===== src/rtl/layer_mac_sequencer_pkg.sv =====
// Shared types and constants for the fully-connected layer MAC sequencer.
package layer_mac_sequencer_pkg;

  localparam int unsigned DataWidth = 8;
  localparam int unsigned MemDepth  = 256;

  typedef enum logic [2:0] {
    StIdle  = 3'd0,
    StRun   = 3'd1,
    StDrain = 3'd2,
    StWrite = 3'd3,
    StDone  = 3'd4
  } state_e;

  // Wide enough for N_IN full-scale signed products plus a guard bit.
  function automatic int unsigned acc_width(int unsigned data_w, int unsigned n_in);
    return 2 * data_w + $clog2(n_in) + 1;
  endfunction

endpackage


===== src/rtl/layer_mac_sequencer_mac.sv =====
// Signed multiply-accumulate with clear, arithmetic right shift and saturation to DATA_W.
module layer_mac_sequencer_mac
  import layer_mac_sequencer_pkg::*;
#(
  parameter int unsigned DATA_W = DataWidth,
  parameter int unsigned N_IN   = 4,
  parameter int unsigned SHIFT  = 0
) (
  input  logic              clk_i,
  input  logic              rst_ni,
  input  logic              acc_en_i,
  input  logic              clr_i,
  input  logic [DATA_W-1:0] a_i,
  input  logic [DATA_W-1:0] b_i,
  output logic [DATA_W-1:0] res_o
);

  localparam int unsigned AccW = acc_width(DATA_W, N_IN);
  localparam int unsigned ProdW = 2 * DATA_W;
  localparam logic signed [AccW-1:0] SatMax = {{(AccW-DATA_W+1){1'b0}}, {(DATA_W-1){1'b1}}};
  localparam logic signed [AccW-1:0] SatMin = {{(AccW-DATA_W+1){1'b1}}, {(DATA_W-1){1'b0}}};

  logic signed [ProdW-1:0] a_s, b_s, prod;
  logic signed [AccW-1:0]  acc_q, acc_d, shifted;

  always_comb begin
    a_s  = {{DATA_W{a_i[DATA_W-1]}}, a_i};
    b_s  = {{DATA_W{b_i[DATA_W-1]}}, b_i};
    prod = a_s * b_s;
    acc_d = acc_q;
    if (clr_i) begin
      acc_d = '0;
    end else if (acc_en_i) begin
      acc_d = acc_q + {{(AccW-ProdW){prod[ProdW-1]}}, prod};
    end
  end

  always_comb begin
    shifted = acc_q >>> SHIFT;
    if (shifted > SatMax) begin
      res_o = SatMax[DATA_W-1:0];
    end else if (shifted < SatMin) begin
      res_o = SatMin[DATA_W-1:0];
    end else begin
      res_o = shifted[DATA_W-1:0];
    end
  end

  always_ff @(posedge clk_i) begin
    if (!rst_ni) begin
      acc_q <= '0;
    end else begin
      acc_q <= acc_d;
    end
  end

endmodule


===== src/rtl/layer_mac_sequencer.sv =====
// Sequences one fully-connected layer: streams inputs/weights from a dual-port ROM,
// accumulates each neuron's dot product and writes the saturated result to RAM.
module layer_mac_sequencer
  import layer_mac_sequencer_pkg::*;
#(
  parameter int unsigned DATA_W   = DataWidth,
  parameter int unsigned ADDR_W   = $clog2(MemDepth),
  parameter int unsigned N_IN     = 4,
  parameter int unsigned N_OUT    = 4,
  parameter int unsigned IN_BASE  = 0,
  parameter int unsigned W_BASE   = 16,
  parameter int unsigned RAM_BASE = 0,
  parameter int unsigned SHIFT    = 0
) (
  input  logic              clk,
  input  logic              reset,
  input  logic              enable,
  input  logic              start,
  input  logic [DATA_W-1:0] data_1,
  input  logic [DATA_W-1:0] data_2,
  output logic [ADDR_W-1:0] rom_addr_1,
  output logic [ADDR_W-1:0] rom_addr_2,
  output logic              ram_we,
  output logic [ADDR_W-1:0] ram_addr,
  output logic [DATA_W-1:0] ram_data,
  output logic              busy,
  output logic              done
);

  localparam int unsigned IW = (N_IN > 1) ? $clog2(N_IN) : 1;
  localparam int unsigned JW = (N_OUT > 1) ? $clog2(N_OUT) : 1;
  localparam logic [IW-1:0] ILast = IW'(N_IN - 1);
  localparam logic [JW-1:0] JLast = JW'(N_OUT - 1);
  localparam logic [ADDR_W-1:0] InBaseA  = ADDR_W'(IN_BASE);
  localparam logic [ADDR_W-1:0] WBaseA   = ADDR_W'(W_BASE);
  localparam logic [ADDR_W-1:0] RamBaseA = ADDR_W'(RAM_BASE);
  localparam logic [ADDR_W-1:0] NInA     = ADDR_W'(N_IN);

  state_e            state_q, state_d;
  logic [IW-1:0]     i_q, i_d;
  logic [JW-1:0]     j_q, j_d;
  logic              rd_vld_q, rd_vld_d;
  logic [ADDR_W-1:0] addr1_q, addr1_d, addr2_q, addr2_d;
  logic [ADDR_W-1:0] run_a1, run_a2, ram_a;
  logic              clr;
  logic [DATA_W-1:0] sat;

  // Address arithmetic deliberately wraps at ADDR_W bits.
  always_comb begin
    run_a1 = InBaseA + ADDR_W'(i_q);
    run_a2 = WBaseA + ADDR_W'(j_q) * NInA + ADDR_W'(i_q);
    ram_a  = RamBaseA + ADDR_W'(j_q);
  end

  always_comb begin
    state_d  = state_q;
    i_d      = i_q;
    j_d      = j_q;
    rd_vld_d = rd_vld_q;
    addr1_d  = addr1_q;
    addr2_d  = addr2_q;
    clr      = 1'b0;
    if (enable) begin
      rd_vld_d = (state_q == StRun);
      case (state_q)
        StIdle: begin
          if (start) begin
            state_d = StRun;
            i_d     = '0;
            j_d     = '0;
            clr     = 1'b1;
          end
        end
        StRun: begin
          // Remember the last issued addresses so they hold through DRAIN and stalls.
          addr1_d = run_a1;
          addr2_d = run_a2;
          if (i_q == ILast) begin
            state_d = StDrain;
            i_d     = '0;
          end else begin
            i_d = i_q + IW'(1);
          end
        end
        StDrain: state_d = StWrite;
        StWrite: begin
          clr = 1'b1;
          if (j_q == JLast) begin
            state_d = StDone;
          end else begin
            j_d     = j_q + JW'(1);
            state_d = StRun;
          end
        end
        StDone:  state_d = StIdle;
        default: state_d = StIdle;
      endcase
    end
  end

  always_ff @(posedge clk) begin
    if (!reset) begin
      state_q  <= StIdle;
      i_q      <= '0;
      j_q      <= '0;
      rd_vld_q <= 1'b0;
      addr1_q  <= '0;
      addr2_q  <= '0;
    end else begin
      state_q  <= state_d;
      i_q      <= i_d;
      j_q      <= j_d;
      rd_vld_q <= rd_vld_d;
      addr1_q  <= addr1_d;
      addr2_q  <= addr2_d;
    end
  end

  layer_mac_sequencer_mac #(
    .DATA_W(DATA_W),
    .N_IN  (N_IN),
    .SHIFT (SHIFT)
  ) u_mac (
    .clk_i   (clk),
    .rst_ni  (reset),
    .acc_en_i(rd_vld_q & enable),
    .clr_i   (clr),
    .a_i     (data_1),
    .b_i     (data_2),
    .res_o   (sat)
  );

  always_comb begin
    busy       = (state_q != StIdle);
    done       = (state_q == StDone) && enable;
    ram_we     = (state_q == StWrite) && enable;
    ram_addr   = (state_q == StWrite) ? ram_a : '0;
    ram_data   = (state_q == StWrite) ? sat : '0;
    rom_addr_1 = (state_q == StRun) ? run_a1 : addr1_q;
    rom_addr_2 = (state_q == StRun) ? run_a2 : addr2_q;
  end

endmodule


===== config.mk =====
export PLATFORM = ihp-sg13g2
export DESIGN_NAME = layer_mac_sequencer
export DESIGN_NICKNAME = d
export VERILOG_FILES = /design/src/rtl/layer_mac_sequencer_pkg.sv /design/src/rtl/layer_mac_sequencer_mac.sv /design/src/rtl/layer_mac_sequencer.sv
export SDC_FILE = /design/constraint.sdc
export NUM_CORES = 1
export LEC_CHECK = 0
export BUFFER_PORTS_ARGS = -buffer_cell sg13g2_buf_2
export CAP_MARGIN = 20
export CORE_ASPECT_RATIO = 1.4
export CORE_UTILIZATION = 65
export DETAILED_ROUTE_END_ITERATION = 6
export HOLD_SLACK_MARGIN = 0.02
export PLACE_DENSITY = 0.94
export SLEW_MARGIN = 20
export SYNTH_ARGS = -nofsm -noshare
export SYNTH_HDL_FRONTEND = slang
export SYNTH_SLANG_ARGS = --single-unit

===== constraint.sdc =====
create_clock -name clk -period 13.55 [get_ports clk]
set_clock_uncertainty 0.15 [all_clocks]
set_input_delay 2.71 -clock clk [delete_from_list [all_inputs] [get_ports clk]]
set_output_delay 2.71 -clock clk [all_outputs]
set_load 0.02 [all_outputs]

* After elaboration in Yosys (flattened, before gate mapping)
Cells that the tools add are included.
Cells by class: add/subtract/negate cells 5, multiply operators 1, divide/modulo/power cells 0, order comparisons 2, equal/unequal tests 9, shifts and indexed selects 0, muxes and demuxes 18, bitwise logic cells 2, reductions and logical operators 10
Operator list (count):
- $mux W8 | 5
- $add A19 B19 Y19 | 1
- $gt A19 B8 Y1 const B | 1
- $lt A19 B8 Y1 const B | 1
- $mul A8 B8 Y16 | 1
- $pmux W3 S4 | 1
- $mux W3 | 3
- $mux W2 | 4
- $pmux W2 S2 | 2
- $add A6 B2 Y7 | 1
- $add A5 B4 Y6 const A | 1
- $eq A3 B2 Y1 const B | 2
- $ne A2 B2 Y1 const B | 3
- $reduce_and A3 Y1 | 2
- $add A2 B1 Y2 const B | 2
- $eq A2 B2 Y1 const B | 2
- $reduce_and A4 Y1 | 1
- $reduce_bool A2 Y1 | 2
- $eq A3 B1 Y1 const B | 1
- $eq A3 B3 Y1 const B | 1
- $logic_not A3 Y1 | 1
- $reduce_bool A3 Y1 | 1
- $logic_and A1 B1 Y1 | 2
- $mux W1 | 2
- 4 further kinds | 4
Storage, ports and cells: flip-flop bits (word level) 43, latch bits 0, RAM bits 0, ROM bits 0, output and inout port bits 35, word-level logic and storage cells 54, memories kept 0

* Longest topological paths before layout
Gate-level depths: netlist (run 1).
depth after elaboration 4, gate-level depth with buffers 27

* By module
A second synthesis (run 1) with hierarchy kept.
Second synthesis, totals: cell total of the unflattened synthesis 928, area total of the unflattened synthesis 11355.5 µm²
By module, submodules not included:
- layer_mac_sequencer_mac | times used 1, cells an instance 782, area each 8991.4 µm²
- layer_mac_sequencer | times used 1, cells an instance 146, area each 2364.1 µm²

* Least setup slack after synthesis (run 1)
Ideal clock, no wire load.
kind in2reg, from input port data_2[2], to register u_mac.acc_q[17], library setup time 0.120 ns, data arrival time 5.988 ns, required time 13.280 ns, slack 7.292 ns, stages on the path 25, path through buf_4 > nand2_1 > o21ai_1 > or3_1 > and2_1 > xnor2_1 > xor2_1 > a21o_1 > buf_2 > xor2_1 > a221oi_1 > a221oi_1 > or3_1 > o21ai_1 > nand3_1 > a221oi_1 > or4_1 > buf_4 > a21oi_2 > o21ai_1 > a22oi_1 > nor2_2 > mux2_2 > or3_1 > a21oi_2
On the way: longest elaborated chain between the ends 2
RTL lines:
- start: declaration | RTL line layer_mac_sequencer.sv:20 | input logic [DATA_W-1:0] data_2,
- $mul A8 B8 Y16 | RTL line layer_mac_sequencer_mac.sv:29 | prod = a_s * b_s;
- $add A19 B19 Y19 | RTL line layer_mac_sequencer_mac.sv:34 | acc_d = acc_q + {{(AccW-ProdW){prod[ProdW-1]}}, prod};
- end signal: assignment | RTL line layer_mac_sequencer_mac.sv:51 | acc_q <= '0;
- end signal: assignment | RTL line layer_mac_sequencer_mac.sv:53 | acc_q <= acc_d;
- end: declaration | RTL line layer_mac_sequencer_mac.sv:24 | logic signed [AccW-1:0] acc_q, acc_d, shifted;
No other way between the ends. A chain may end at the register's enable or synchronous reset.

* Worst setup path after layout (run 1)
from input port data_2[1], to register u_mac.acc_q[17]
Same word-level chain as after synthesis.

==> results of run 1 <==
-- final timing paths --
path             startpoint         endpoint  slack [ns]  cells after the start
max reg2reg  u_mac.acc_q[1]  u_mac.acc_q[17]        9.98                     22
max               data_2[1]  u_mac.acc_q[17]        6.71                     25
min reg2reg      addr1_q[2]       addr1_q[2]        0.12                      1
min              addr1_q[2]       addr1_q[2]        0.12                      1
-- final cells by class --
| cell class | count | area [um2] | share of cell area [%] |
|---|---|---|---|
| Clock buffer | 9 | 212 | 1.75 |
| Clock inverter | 5 | 27.2 | 0.224 |
| Inverter | 44 | 240 | 1.97 |
| Multi-Input combinational cell | 822 | 8410 | 69.2 |
| Sequential cell | 43 | 2110 | 17.3 |
| Tie cell | 49 | 356 | 2.93 |
| Timing Repair Buffer | 99 | 806 | 6.63 |
-- worst max-delay path, delay by kind of cell --
kind	cells	cell delay [ns]
mux	2	0.37
xor+xnor	3	0.57
buf+inv	3	0.41
compound gates	10	1.59
simple gates	7	1.07
-- cells by family (layout without fill, tap and decap cells) --
family,after synthesis,count (layout),share of synthesized area [%]
DFF,43,43,18.1
and+or+nand+nor,429,429,32.4
buffers and inverters,123,157,9.34
muxes,13,13,2.06
AOI/OAI and AO/OA,250,250,21.7
xor gates and xnor gates,130,130,16.2
other,2,49,0.125
-- layer usage --
metal,routed length (um),GRT usage (%),up-vias,part of all wire [%]
Metal2,11400,28.0,2853,56
Metal5,0,0,-,0
Metal1,-,-,3486,-
Metal4,1360,0.113,0,6.7
Metal3,7660,12.4,278,38
-- per-stage QoR --
stage | power (mW) | std cells
after floorplan | 0.450 | 1037
after CTS | 0.576 | 1071
after detailed placement | 0.492 | 1057
after global placement | 0.483 | 1057
final | 0.577 | 1071
after global routing | 0.621 | 1071
-- cell usage in the layout (no fill, tap or decap), types with 2 or more instances in the layout --
master and count:
sg13g2_nand2_1 115, sg13g2_o21ai_1 109, sg13g2_xnor2_1 102, sg13g2_nor2_1 79
sg13g2_a21oi_1 72, sg13g2_and2_1 61, sg13g2_buf_1 51, sg13g2_inv_1 49
sg13g2_buf_2 48, sg13g2_dfrbpq_1 43, sg13g2_tiehi 43, sg13g2_nand2b_1 29
sg13g2_nand3_1 29, sg13g2_xor2_1 28, sg13g2_a22oi_1 24, sg13g2_a21o_1 22
sg13g2_nor3_1 21, sg13g2_nor2b_1 18, sg13g2_a221oi_1 18, sg13g2_or3_1 13
sg13g2_nor4_1 12, sg13g2_mux2_1 11, sg13g2_or2_1 11, sg13g2_nand4_1 10
sg13g2_nand3b_1 9, sg13g2_buf_8 9, sg13g2_tielo 6, sg13g2_nand2_2 5
sg13g2_a21oi_2 5, sg13g2_and3_1 3, sg13g2_nor2_2 3, sg13g2_nor4_2 3
sg13g2_nor3_2 2, sg13g2_or4_1 2, sg13g2_mux2_2 2
-- state kept, by name, summed over array words and instances (netlist names) --
| name | count |
|---|---|
| addr1_q | 8 |
| addr2_q | 8 |
| i_q | 2 |
| j_q | 2 |
| rd_vld_q | 1 |
| state_q | 3 |
| u_mac.acc_q | 19 |
-- power by group --
part | switching (mW) | total (mW) | internal, mW
combinational | 0.190 | 0.317 | 0.127
sequential | 0.00165 | 0.177 | 0.175
clock | 0.0332 | 0.0833 | 0.0499
==> results.cfg, run 1 <==
[die]
die-area_mm2 = 0.0286
nWellTaps = 0
chipHeight_um = 193
std_cell_rows = 41
core_region_area_mm2 = 0.0174
boundaryPins = 55
die_w_um = 148
initial_utilization_pct = 66.7

[grt]
vias_in_the_first_global_route = 5946
grt_first_pass_wirelength_um = 33800
grt_max_degree = 9
gr-usage-all-layers_pct = 9.65
grt_antenna_before_repair = 0
total_overflow_reported_by_the_global_router = 0

[critical_path]
crit_arrival_ns = 6.73
critical_path.max_fanout = 8
critPathKind = in2reg
timing.critical_path.slowest_cell_delay_ns = 0.25
worst-endpoint-required_ns = 13.45
worst_setup_path_end_kind = register
startpoint_type = input port
critical-path-slowest-cell = sg13g2_xor2_1

[timing]
finalMaxSlewViolations = 0
max_freq_mhz = 146
layout_min_cycle_time_ns = 6.84
unrepaired_setup_endpoints_after_global_routing = no
accumulated_negative_setup_slack_ns = 0
number_of_hold_slack_violations_in_the_final_timing_report = 0
max_fanout_violation_count = 0
maxSlewHeadroom_pct = 79.2
final_setup_vio_count = 0
fin_worst_hold_slack_ns = 0.119
actual_slew_at_the_worst_max_slew_pin_ns = 0.521
period_share_pct = 50.5
post-route-worst-setup-slack_ns = 6.71

[power_and_ir_drop]
ir_worst_vdd_v = 0.000926
power_leakage_nw = 378
power.density_cell_area_mw_per_mm2 = 47.5

[flow_run]
cap_violations = 0

[clocking]
ctsLongestPathBuffers = 2
tritoncts_num_sinks = 43
post_cts.resized_instances = 0
path_clk_slew_ns = 0.03
clock_tree.root_cell = sg13g2_buf_8
cts_tree = done
cts.repair_timing.setup_buffer_count = 0
cts_hold_buf = 0
clk_latency_ns = 0.17
htreeDepth = 3
tritoncts.num_buffers = 9

[synth]
postSynthAreaPerCell_um2 = 11.7
combined_area_of_all_synthesized_cells_mm2 = 0.0116
seq_area_frac_synth_pct = 18.1
postSynthCellCount = 990
dominantRegCellSynth = sg13g2_dfrbpq_1
synth.yosys.warnings = 1
synth_commonest_cells = sg13g2_nand2_1 (115), sg13g2_o21ai_1 (109), sg13g2_xnor2_1 (102), sg13g2_nor2_1 (79), sg13g2_a21oi_1 (72)
synth-seq-cells = 43
synth.largest_area_cell = sg13g2_dfrbpq_1
synth.distinct_cells = 41
yosys.area.top_type_share_pct = 18.1
cell_with_the_most_instances_after_synthesis = sg13g2_nand2_1
synth.top_cells.by_area = sg13g2_dfrbpq_1 (18%), sg13g2_xnor2_1 (13%), sg13g2_o21ai_1 (8.5%)

[worst_hold_path]
min-delay-path-class = reg2reg

[detailed_routing]
dr_total_vias = 6617
totalWireLength_um = 20400
antenna_violating_nets_post_route = 0
via_per_inst = 6.18
detail_route.drc_violations = 0
firstDrtPassIters = 5
route.detailed.wl_per_inst_um = 19.0
initialDrtViolationCount = 429

[finish]
final_core_util_pct = 69.8
number_of_nets_in_the_final_layout = 1088
drive_gt1_share_pct = 7.47
diodes = 0
synthToLayoutAreaGrowth_pct = 4.66
fillCellCount = 935
final_area_mm2 = 0.0122

[placement]
gp_weighted_congestion = 0.515
port_buffers = 48
dp_hpwl_um = 16900
pre_cts_slack_ns = 6.59
placedInstanceArea_mm2 = 0.0119

[run_status]
run_status = complete, no violations
Power figures use the tool's default switching activity.
==> run 2, diff against run 1 <==
--- a/config.mk
+++ b/config.mk
@@ -8,10 +8,10 @@
 export BUFFER_PORTS_ARGS = -buffer_cell sg13g2_buf_2
 export CAP_MARGIN = 20
 export CORE_ASPECT_RATIO = 1.4
-export CORE_UTILIZATION = 65
+export CORE_UTILIZATION = 64
 export DETAILED_ROUTE_END_ITERATION = 6
 export HOLD_SLACK_MARGIN = 0.02
-export PLACE_DENSITY = 0.94
+export PLACE_DENSITY = 0.93
 export SLEW_MARGIN = 20
 export SYNTH_ARGS = -nofsm -noshare
 export SYNTH_HDL_FRONTEND = slang
==> constraint.sdc (replaced) <==
create_clock -name clk -period 7.1 [get_ports clk]
set_clock_uncertainty 0.15 [all_clocks]
set_input_delay 1.42 -clock clk [delete_from_list [all_inputs] [get_ports clk]]
set_output_delay 1.42 -clock clk [all_outputs]
set_load 0.02 [all_outputs]
==> results.cfg, run 2 (synthesis gave the netlist of run 1 again) <==
[critical_path]
worst-endpoint-required_ns = 6.99
startpoint_type = input port
critical-path-slowest-cell = sg13g2_xor2_1
timing.critical_path.slowest_cell_delay_ns = 0.25
cell_count_of_the_worst_reg_to_reg_path = 22
crit_arrival_ns = 5.49
critPathKind = in2reg
critical_path.max_fanout = 8
worst_setup_path_end_kind = register

[finish]
drive_gt1_share_pct = 7.47
reg_top3 = u_mac.acc_q (19), addr1_q (8), addr2_q (8)
diodes = 0
fillCellCount = 957
layout.cells.most_common = sg13g2_nand2_1
registers.top_by_ff_count = u_mac.acc_q
number_of_nets_in_the_final_layout = 1088
layout.cells.most_common_list = sg13g2_nand2_1 (115), sg13g2_o21ai_1 (109), sg13g2_xnor2_1 (102)
largest_register_ff_count = 19
synthToLayoutAreaGrowth_pct = 4.66

[grt]
grt_antenna_before_repair = 0
gr-usage-all-layers_pct = 9.91
grt_first_pass_wirelength_um = 35000
grt_max_degree = 9
total_overflow_reported_by_the_global_router = 0
vias_in_the_first_global_route = 6053

[clocking]
post_cts.resized_instances = 0
tritoncts.num_buffers = 9
path_clk_slew_ns = 0.03
tritoncts_num_sinks = 43
clk_latency_ns = 0.17
ctsLongestPathBuffers = 2
clock_tree.root_cell = sg13g2_buf_8
cts_tree = done
cts_hold_buf = 0
cts.repair_timing.setup_buffer_count = 0
htreeDepth = 3

[timing]
post-route-worst-setup-slack_ns = 1.50
max_freq_mhz = 179
maxSlewHeadroom_pct = 79.3
fin_worst_hold_slack_ns = 0.120
layout_min_cycle_time_ns = 5.60
final_setup_vio_count = 0
finalMaxSlewViolations = 0
max_fanout_violation_count = 0
unrepaired_setup_endpoints_after_global_routing = no
accumulated_negative_setup_slack_ns = 0
number_of_hold_slack_violations_in_the_final_timing_report = 0
period_share_pct = 78.8
actual_slew_at_the_worst_max_slew_pin_ns = 0.519

[die]
chipHeight_um = 194
die-area_mm2 = 0.0289
boundaryPins = 55
std_cell_rows = 41
core_region_area_mm2 = 0.0176
initial_utilization_pct = 66.2
die_w_um = 149
nWellTaps = 0

[power_and_ir_drop]
power_leakage_nw = 384
ir_worst_vdd_v = 0.00207
power.density_cell_area_mw_per_mm2 = 90.8
design_power_total_mw = 1.10

[flow_run]
cap_violations = 0

[worst_hold_path]
hold_depth = 1
min-delay-path-class = reg2reg

[detailed_routing]
route.detailed.wl_per_inst_um = 19.4
totalWireLength_um = 20800
firstDrtPassIters = 4
metal2_length_um = 11600
dr_total_vias = 6699
detailroute.wirelength.metal3_um = 7720
highest-signal-layer = Metal4
via_per_inst = 6.25
initialDrtViolationCount = 455
wl_metal4_um = 1480
antenna_violating_nets_post_route = 0
detail_route.drc_violations = 0

[placement]
port_buffers = 48
pre_cts_slack_ns = 1.39
gp_weighted_congestion = 0.525
dp_hpwl_um = 17200

[run_status]
run_status = complete, no violations
## run 2: power breakdown
group          switching (mW)  internal (mW)
sequential            0.00326          0.334
combinational           0.367          0.242
clock                  0.0617         0.0952
## run 2: routing by layer
| layer | track usage [%] | vias up |
|---|---|---|
| Metal1 | - | 3476 |
| Metal5 | 0 | - |
| Metal2 | 28.8 | 2931 |
| Metal4 | 0.288 | 0 |
| Metal3 | 12.5 | 292 |
## run 2: worst paths after layout
path                  startpoint         endpoint  slack [ns]
hold reg to reg       addr2_q[6]       addr2_q[6]        0.12
hold / removal        addr2_q[6]       addr2_q[6]        0.12
setup / recovery       data_1[0]  u_mac.acc_q[16]        1.50
setup reg to reg  u_mac.acc_q[0]  u_mac.acc_q[16]        3.48
## run 2: critical path, delay by kind of cell
| family | cells | cell delay (ns) |
|---|---|---|
| mux | 1 | 0.21 |
| simple gates | 7 | 1.13 |
| buf+inv | 3 | 0.41 |
| xor+xnor | 3 | 0.57 |
| compound gates | 11 | 1.74 |
## run 2: per-stage QoR
stage / util [%] / instance area, um2 / instances
2_1_floorplan: - / 12000 / 1037
3_3_place_gp: 67.9 / 11900 / 1057
3_5_place_dp: 67.9 / 11900 / 1057
4_1_cts: 69.2 / 12200 / 1071
5_1_grt: 69.2 / 12200 / 1071
6_report: 69.2 / 12200 / 1071
## run 2: cell type report
| type | count | area [um2] | share of cell area (%) |
|---|---|---|---|
| inverters | 44 | 240 | 1.97 |
| multi-input cells | 822 | 8410 | 69.2 |
| flip-flops and latches | 43 | 2110 | 17.3 |
| tie cells | 49 | 356 | 2.93 |
| clock inverters | 5 | 27.2 | 0.224 |
| clock buffers | 9 | 212 | 1.75 |
| repair buffers | 99 | 806 | 6.63 |
==> run 3, diff against run 2 <==
--- a/config.mk
+++ b/config.mk
@@ -5,10 +5,11 @@
 export SDC_FILE = /design/constraint.sdc
 export NUM_CORES = 1
 export LEC_CHECK = 0
+export ABC_AREA = 1
 export BUFFER_PORTS_ARGS = -buffer_cell sg13g2_buf_2
 export CAP_MARGIN = 20
 export CORE_ASPECT_RATIO = 1.4
-export CORE_UTILIZATION = 64
+export CORE_UTILIZATION = 63
 export DETAILED_ROUTE_END_ITERATION = 6
 export HOLD_SLACK_MARGIN = 0.02
 export PLACE_DENSITY = 0.93
==> constraint.sdc (replaced) <==
create_clock -name clk -period 5.29 [get_ports clk]
set_clock_uncertainty 0.15 [all_clocks]
set_input_delay 1.058 -clock clk [delete_from_list [all_inputs] [get_ports clk]]
set_output_delay 1.058 -clock clk [all_outputs]
set_load 0.02 [all_outputs]
==> results.cfg, run 3 <==
[grt]
grt_max_degree = 9
grt_antenna_before_repair = 0
grt_first_pass_wirelength_um = 27400
gr-usage-all-layers_pct = 8.62
vias_in_the_first_global_route = 4860
total_overflow_reported_by_the_global_router = 0

[die]
nWellTaps = 0
die-area_mm2 = 0.0262
initial_utilization_pct = 64.2
die_w_um = 142
boundaryPins = 55
chipHeight_um = 185
std_cell_rows = 39
core_region_area_mm2 = 0.0157

[synth]
synth.top_cells.by_area = sg13g2_dfrbpq_1 (21%), sg13g2_xnor2_1 (14%), sg13g2_nand2_1 (9.4%)
dominantRegCellSynth = sg13g2_dfrbpq_1
synth.largest_area_cell = sg13g2_dfrbpq_1
seq_area_frac_synth_pct = 20.9
combined_area_of_all_synthesized_cells_mm2 = 0.0101
postSynthAreaPerCell_um2 = 11.4
synth-seq-cells = 43
postSynthCellCount = 881
yosys.area.top_type_share_pct = 20.9
synth_commonest_cells = sg13g2_nand2_1 (131), sg13g2_inv_1 (121), sg13g2_xnor2_1 (95), sg13g2_nor2_1 (83), sg13g2_a21oi_1 (77)
cell_with_the_most_instances_after_synthesis = sg13g2_nand2_1
synth.yosys.warnings = 1
synth.distinct_cells = 36

[detailed_routing]
via_per_inst = 5.35
detail_route.drc_violations = 0
route.detailed.wl_per_inst_um = 16.3
firstDrtPassIters = 5
dr_total_vias = 5213
totalWireLength_um = 15900
initialDrtViolationCount = 262
antenna_violating_nets_post_route = 0

[power_and_ir_drop]
comb_power_share_pct = 57.9
power_switching_share_pct = 39.2
seqPwrFrac_pct = 29.2
clock_power_share_pct = 13.0
power_leakage_nw = 364
power.density_cell_area_mw_per_mm2 = 152
p_sw_mw = 0.634
pint_mw = 0.981
ir_worst_vdd_v = 0.00383

[critical_path]
timing.critical_path.slowest_cell_delay_ns = 0.30
critPathKind = in2reg
critical-path-slowest-cell = sg13g2_o21ai_1
critical_path.max_fanout = 8
crit_path_frequent_cell = sg13g2_nand2_2
crit_arrival_ns = 4.04
worst-endpoint-required_ns = 5.19
startpoint_type = input port
worst_setup_path_end_kind = register

[timing]
finalMaxSlewViolations = 0
number_of_hold_slack_violations_in_the_final_timing_report = 0
layout_min_cycle_time_ns = 4.13
max_fanout_violation_count = 0
period_share_pct = 78.2
actual_slew_at_the_worst_max_slew_pin_ns = 0.313
unrepaired_setup_endpoints_after_global_routing = no
final_setup_vio_count = 0
maxSlewHeadroom_pct = 87.5
accumulated_negative_setup_slack_ns = 0
post-route-worst-setup-slack_ns = 1.16
max_freq_mhz = 242

[finish]
final_area_mm2 = 0.0106
largest_register_ff_count = 19
layout.cells.most_common = sg13g2_nand2_1
drive_gt1_share_pct = 13.2
sequential_standard_cell_area_mm2 = 0.00211
layout.cells.most_common_list = sg13g2_nand2_1 (131), sg13g2_inv_1 (126), sg13g2_xnor2_1 (95)
reg_top3 = u_mac.acc_q (19), addr1_q (8), addr2_q (8)
fillCellCount = 843
area_used_by_multi_input_combinational_logic_mm2 = 0.00665
registers.top_by_ff_count = u_mac.acc_q
diodes = 0
number_of_nets_in_the_final_layout = 992
synthToLayoutAreaGrowth_pct = 5.63

[clocking]
htreeDepth = 3
path_clk_slew_ns = 0.03
cts_tree = done
tritoncts_num_sinks = 43
clk_latency_ns = 0.17
tritoncts.num_buffers = 9
cts.repair_timing.setup_buffer_count = 0
clock_tree.root_cell = sg13g2_buf_8
post_cts.resized_instances = 0
ctsLongestPathBuffers = 2
cts_hold_buf = 0

[placement]
gp_weighted_congestion = 0.500
pre_cts_slack_ns = 0.968
dp_hpwl_um = 13800
placedInstanceArea_mm2 = 0.0104
port_buffers = 48

[run_status]
run_status = complete, no violations

[worst_hold_path]
min-delay-path-class = reg2reg

[flow_run]
cap_violations = 0
run 3: cell count changes in the layout (fill, tap and decap cells not counted), sizes merged, moves of 29 or more:
| cell | before | now |
|---|---|---|
| and2 | 61 | 7 |
| buf | 108 | 79 |
| inv | 49 | 130 |
| nand2 | 120 | 180 |
| nand3 | 29 | 60 |
| o21ai | 109 | 49 |
run 3: worst paths after layout:
| check | from | endpoint | slack [ns] | depth (start not counted) |
|---|---|---|---|---|
| setup reg to reg | u_mac.acc_q[0] | u_mac.acc_q[18] | 2.60 | 29 |
| setup / recovery | data_2[1] | u_mac.acc_q[18] | 1.16 | 31 |
| hold reg to reg | addr1_q[3] | addr1_q[3] | 0.13 | 2 |
| hold / removal | addr1_q[3] | addr1_q[3] | 0.13 | 2 |
run 3: routing by layer:
layer / up-vias / global-route usage, % / routed length, um
Metal1: 2918 / - / -
Metal2: 2135 / 25.4 / 9490
Metal3: 158 / 10.7 / 5510
Metal4: 2 / 0.0350 / 929
Metal5: - / 0 / 5
run 3: kinds of logic (layout without fill, tap and decap cells):
| family | count (synthesis) | in the layout | share of synthesized area (%) |
|---|---|---|---|
| AO/OA/AOI/OAI | 143 | 143 | 13.5 |
| XOR/XNOR | 128 | 128 | 18.4 |
| buffers and inverters | 162 | 209 | 13.0 |
| flip-flops | 43 | 43 | 20.9 |
| other | 2 | 49 | 0.144 |
| AND/OR/NAND/NOR | 403 | 403 | 34.1 |
run 3: area by class of cell:
type / instances / share of cell area [%]
multi-input cells: 674 / 62.4
flip-flops and latches: 43 / 19.8
inverters: 125 / 6.59
repair buffers: 70 / 5.59
tie cells: 49 / 3.34
clock buffers: 9 / 1.99
clock inverters: 5 / 0.256
run 3: critical path: cells and delay by family:
| kind | cells | cell delay [ns] |
|---|---|---|
| simple gates | 22 | 1.50 |
| xor+xnor | 4 | 0.72 |
| compound gates | 2 | 0.40 |
| buf+inv | 3 | 0.36 |
run 3: metrics by stage:
stage / power, mW / hold WS, ns / cells / utilization [%]
4_1_cts: 1.62 / 0.132 / 975 / 67.8
6_report: 1.62 / 0.129 / 975 / 67.8
2_1_floorplan: 1.30 / 0.109 / 928 / -
3_5_place_dp: 1.41 / 0.121 / 961 / 66.3
5_1_grt: 1.74 / 0.147 / 975 / 67.8
3_3_place_gp: 1.37 / 0.121 / 961 / 66.3
run 3: power groups by stage:
stage          combinational, mW  clock, mW  sequential (mW)
2_1_floorplan              0.824          0            0.472
3_3_place_gp               0.893          0            0.474
3_5_place_dp               0.930          0            0.475
4_1_cts                    0.932      0.215            0.471
5_1_grt                     1.05      0.226            0.472
6_report                   0.935      0.209            0.471
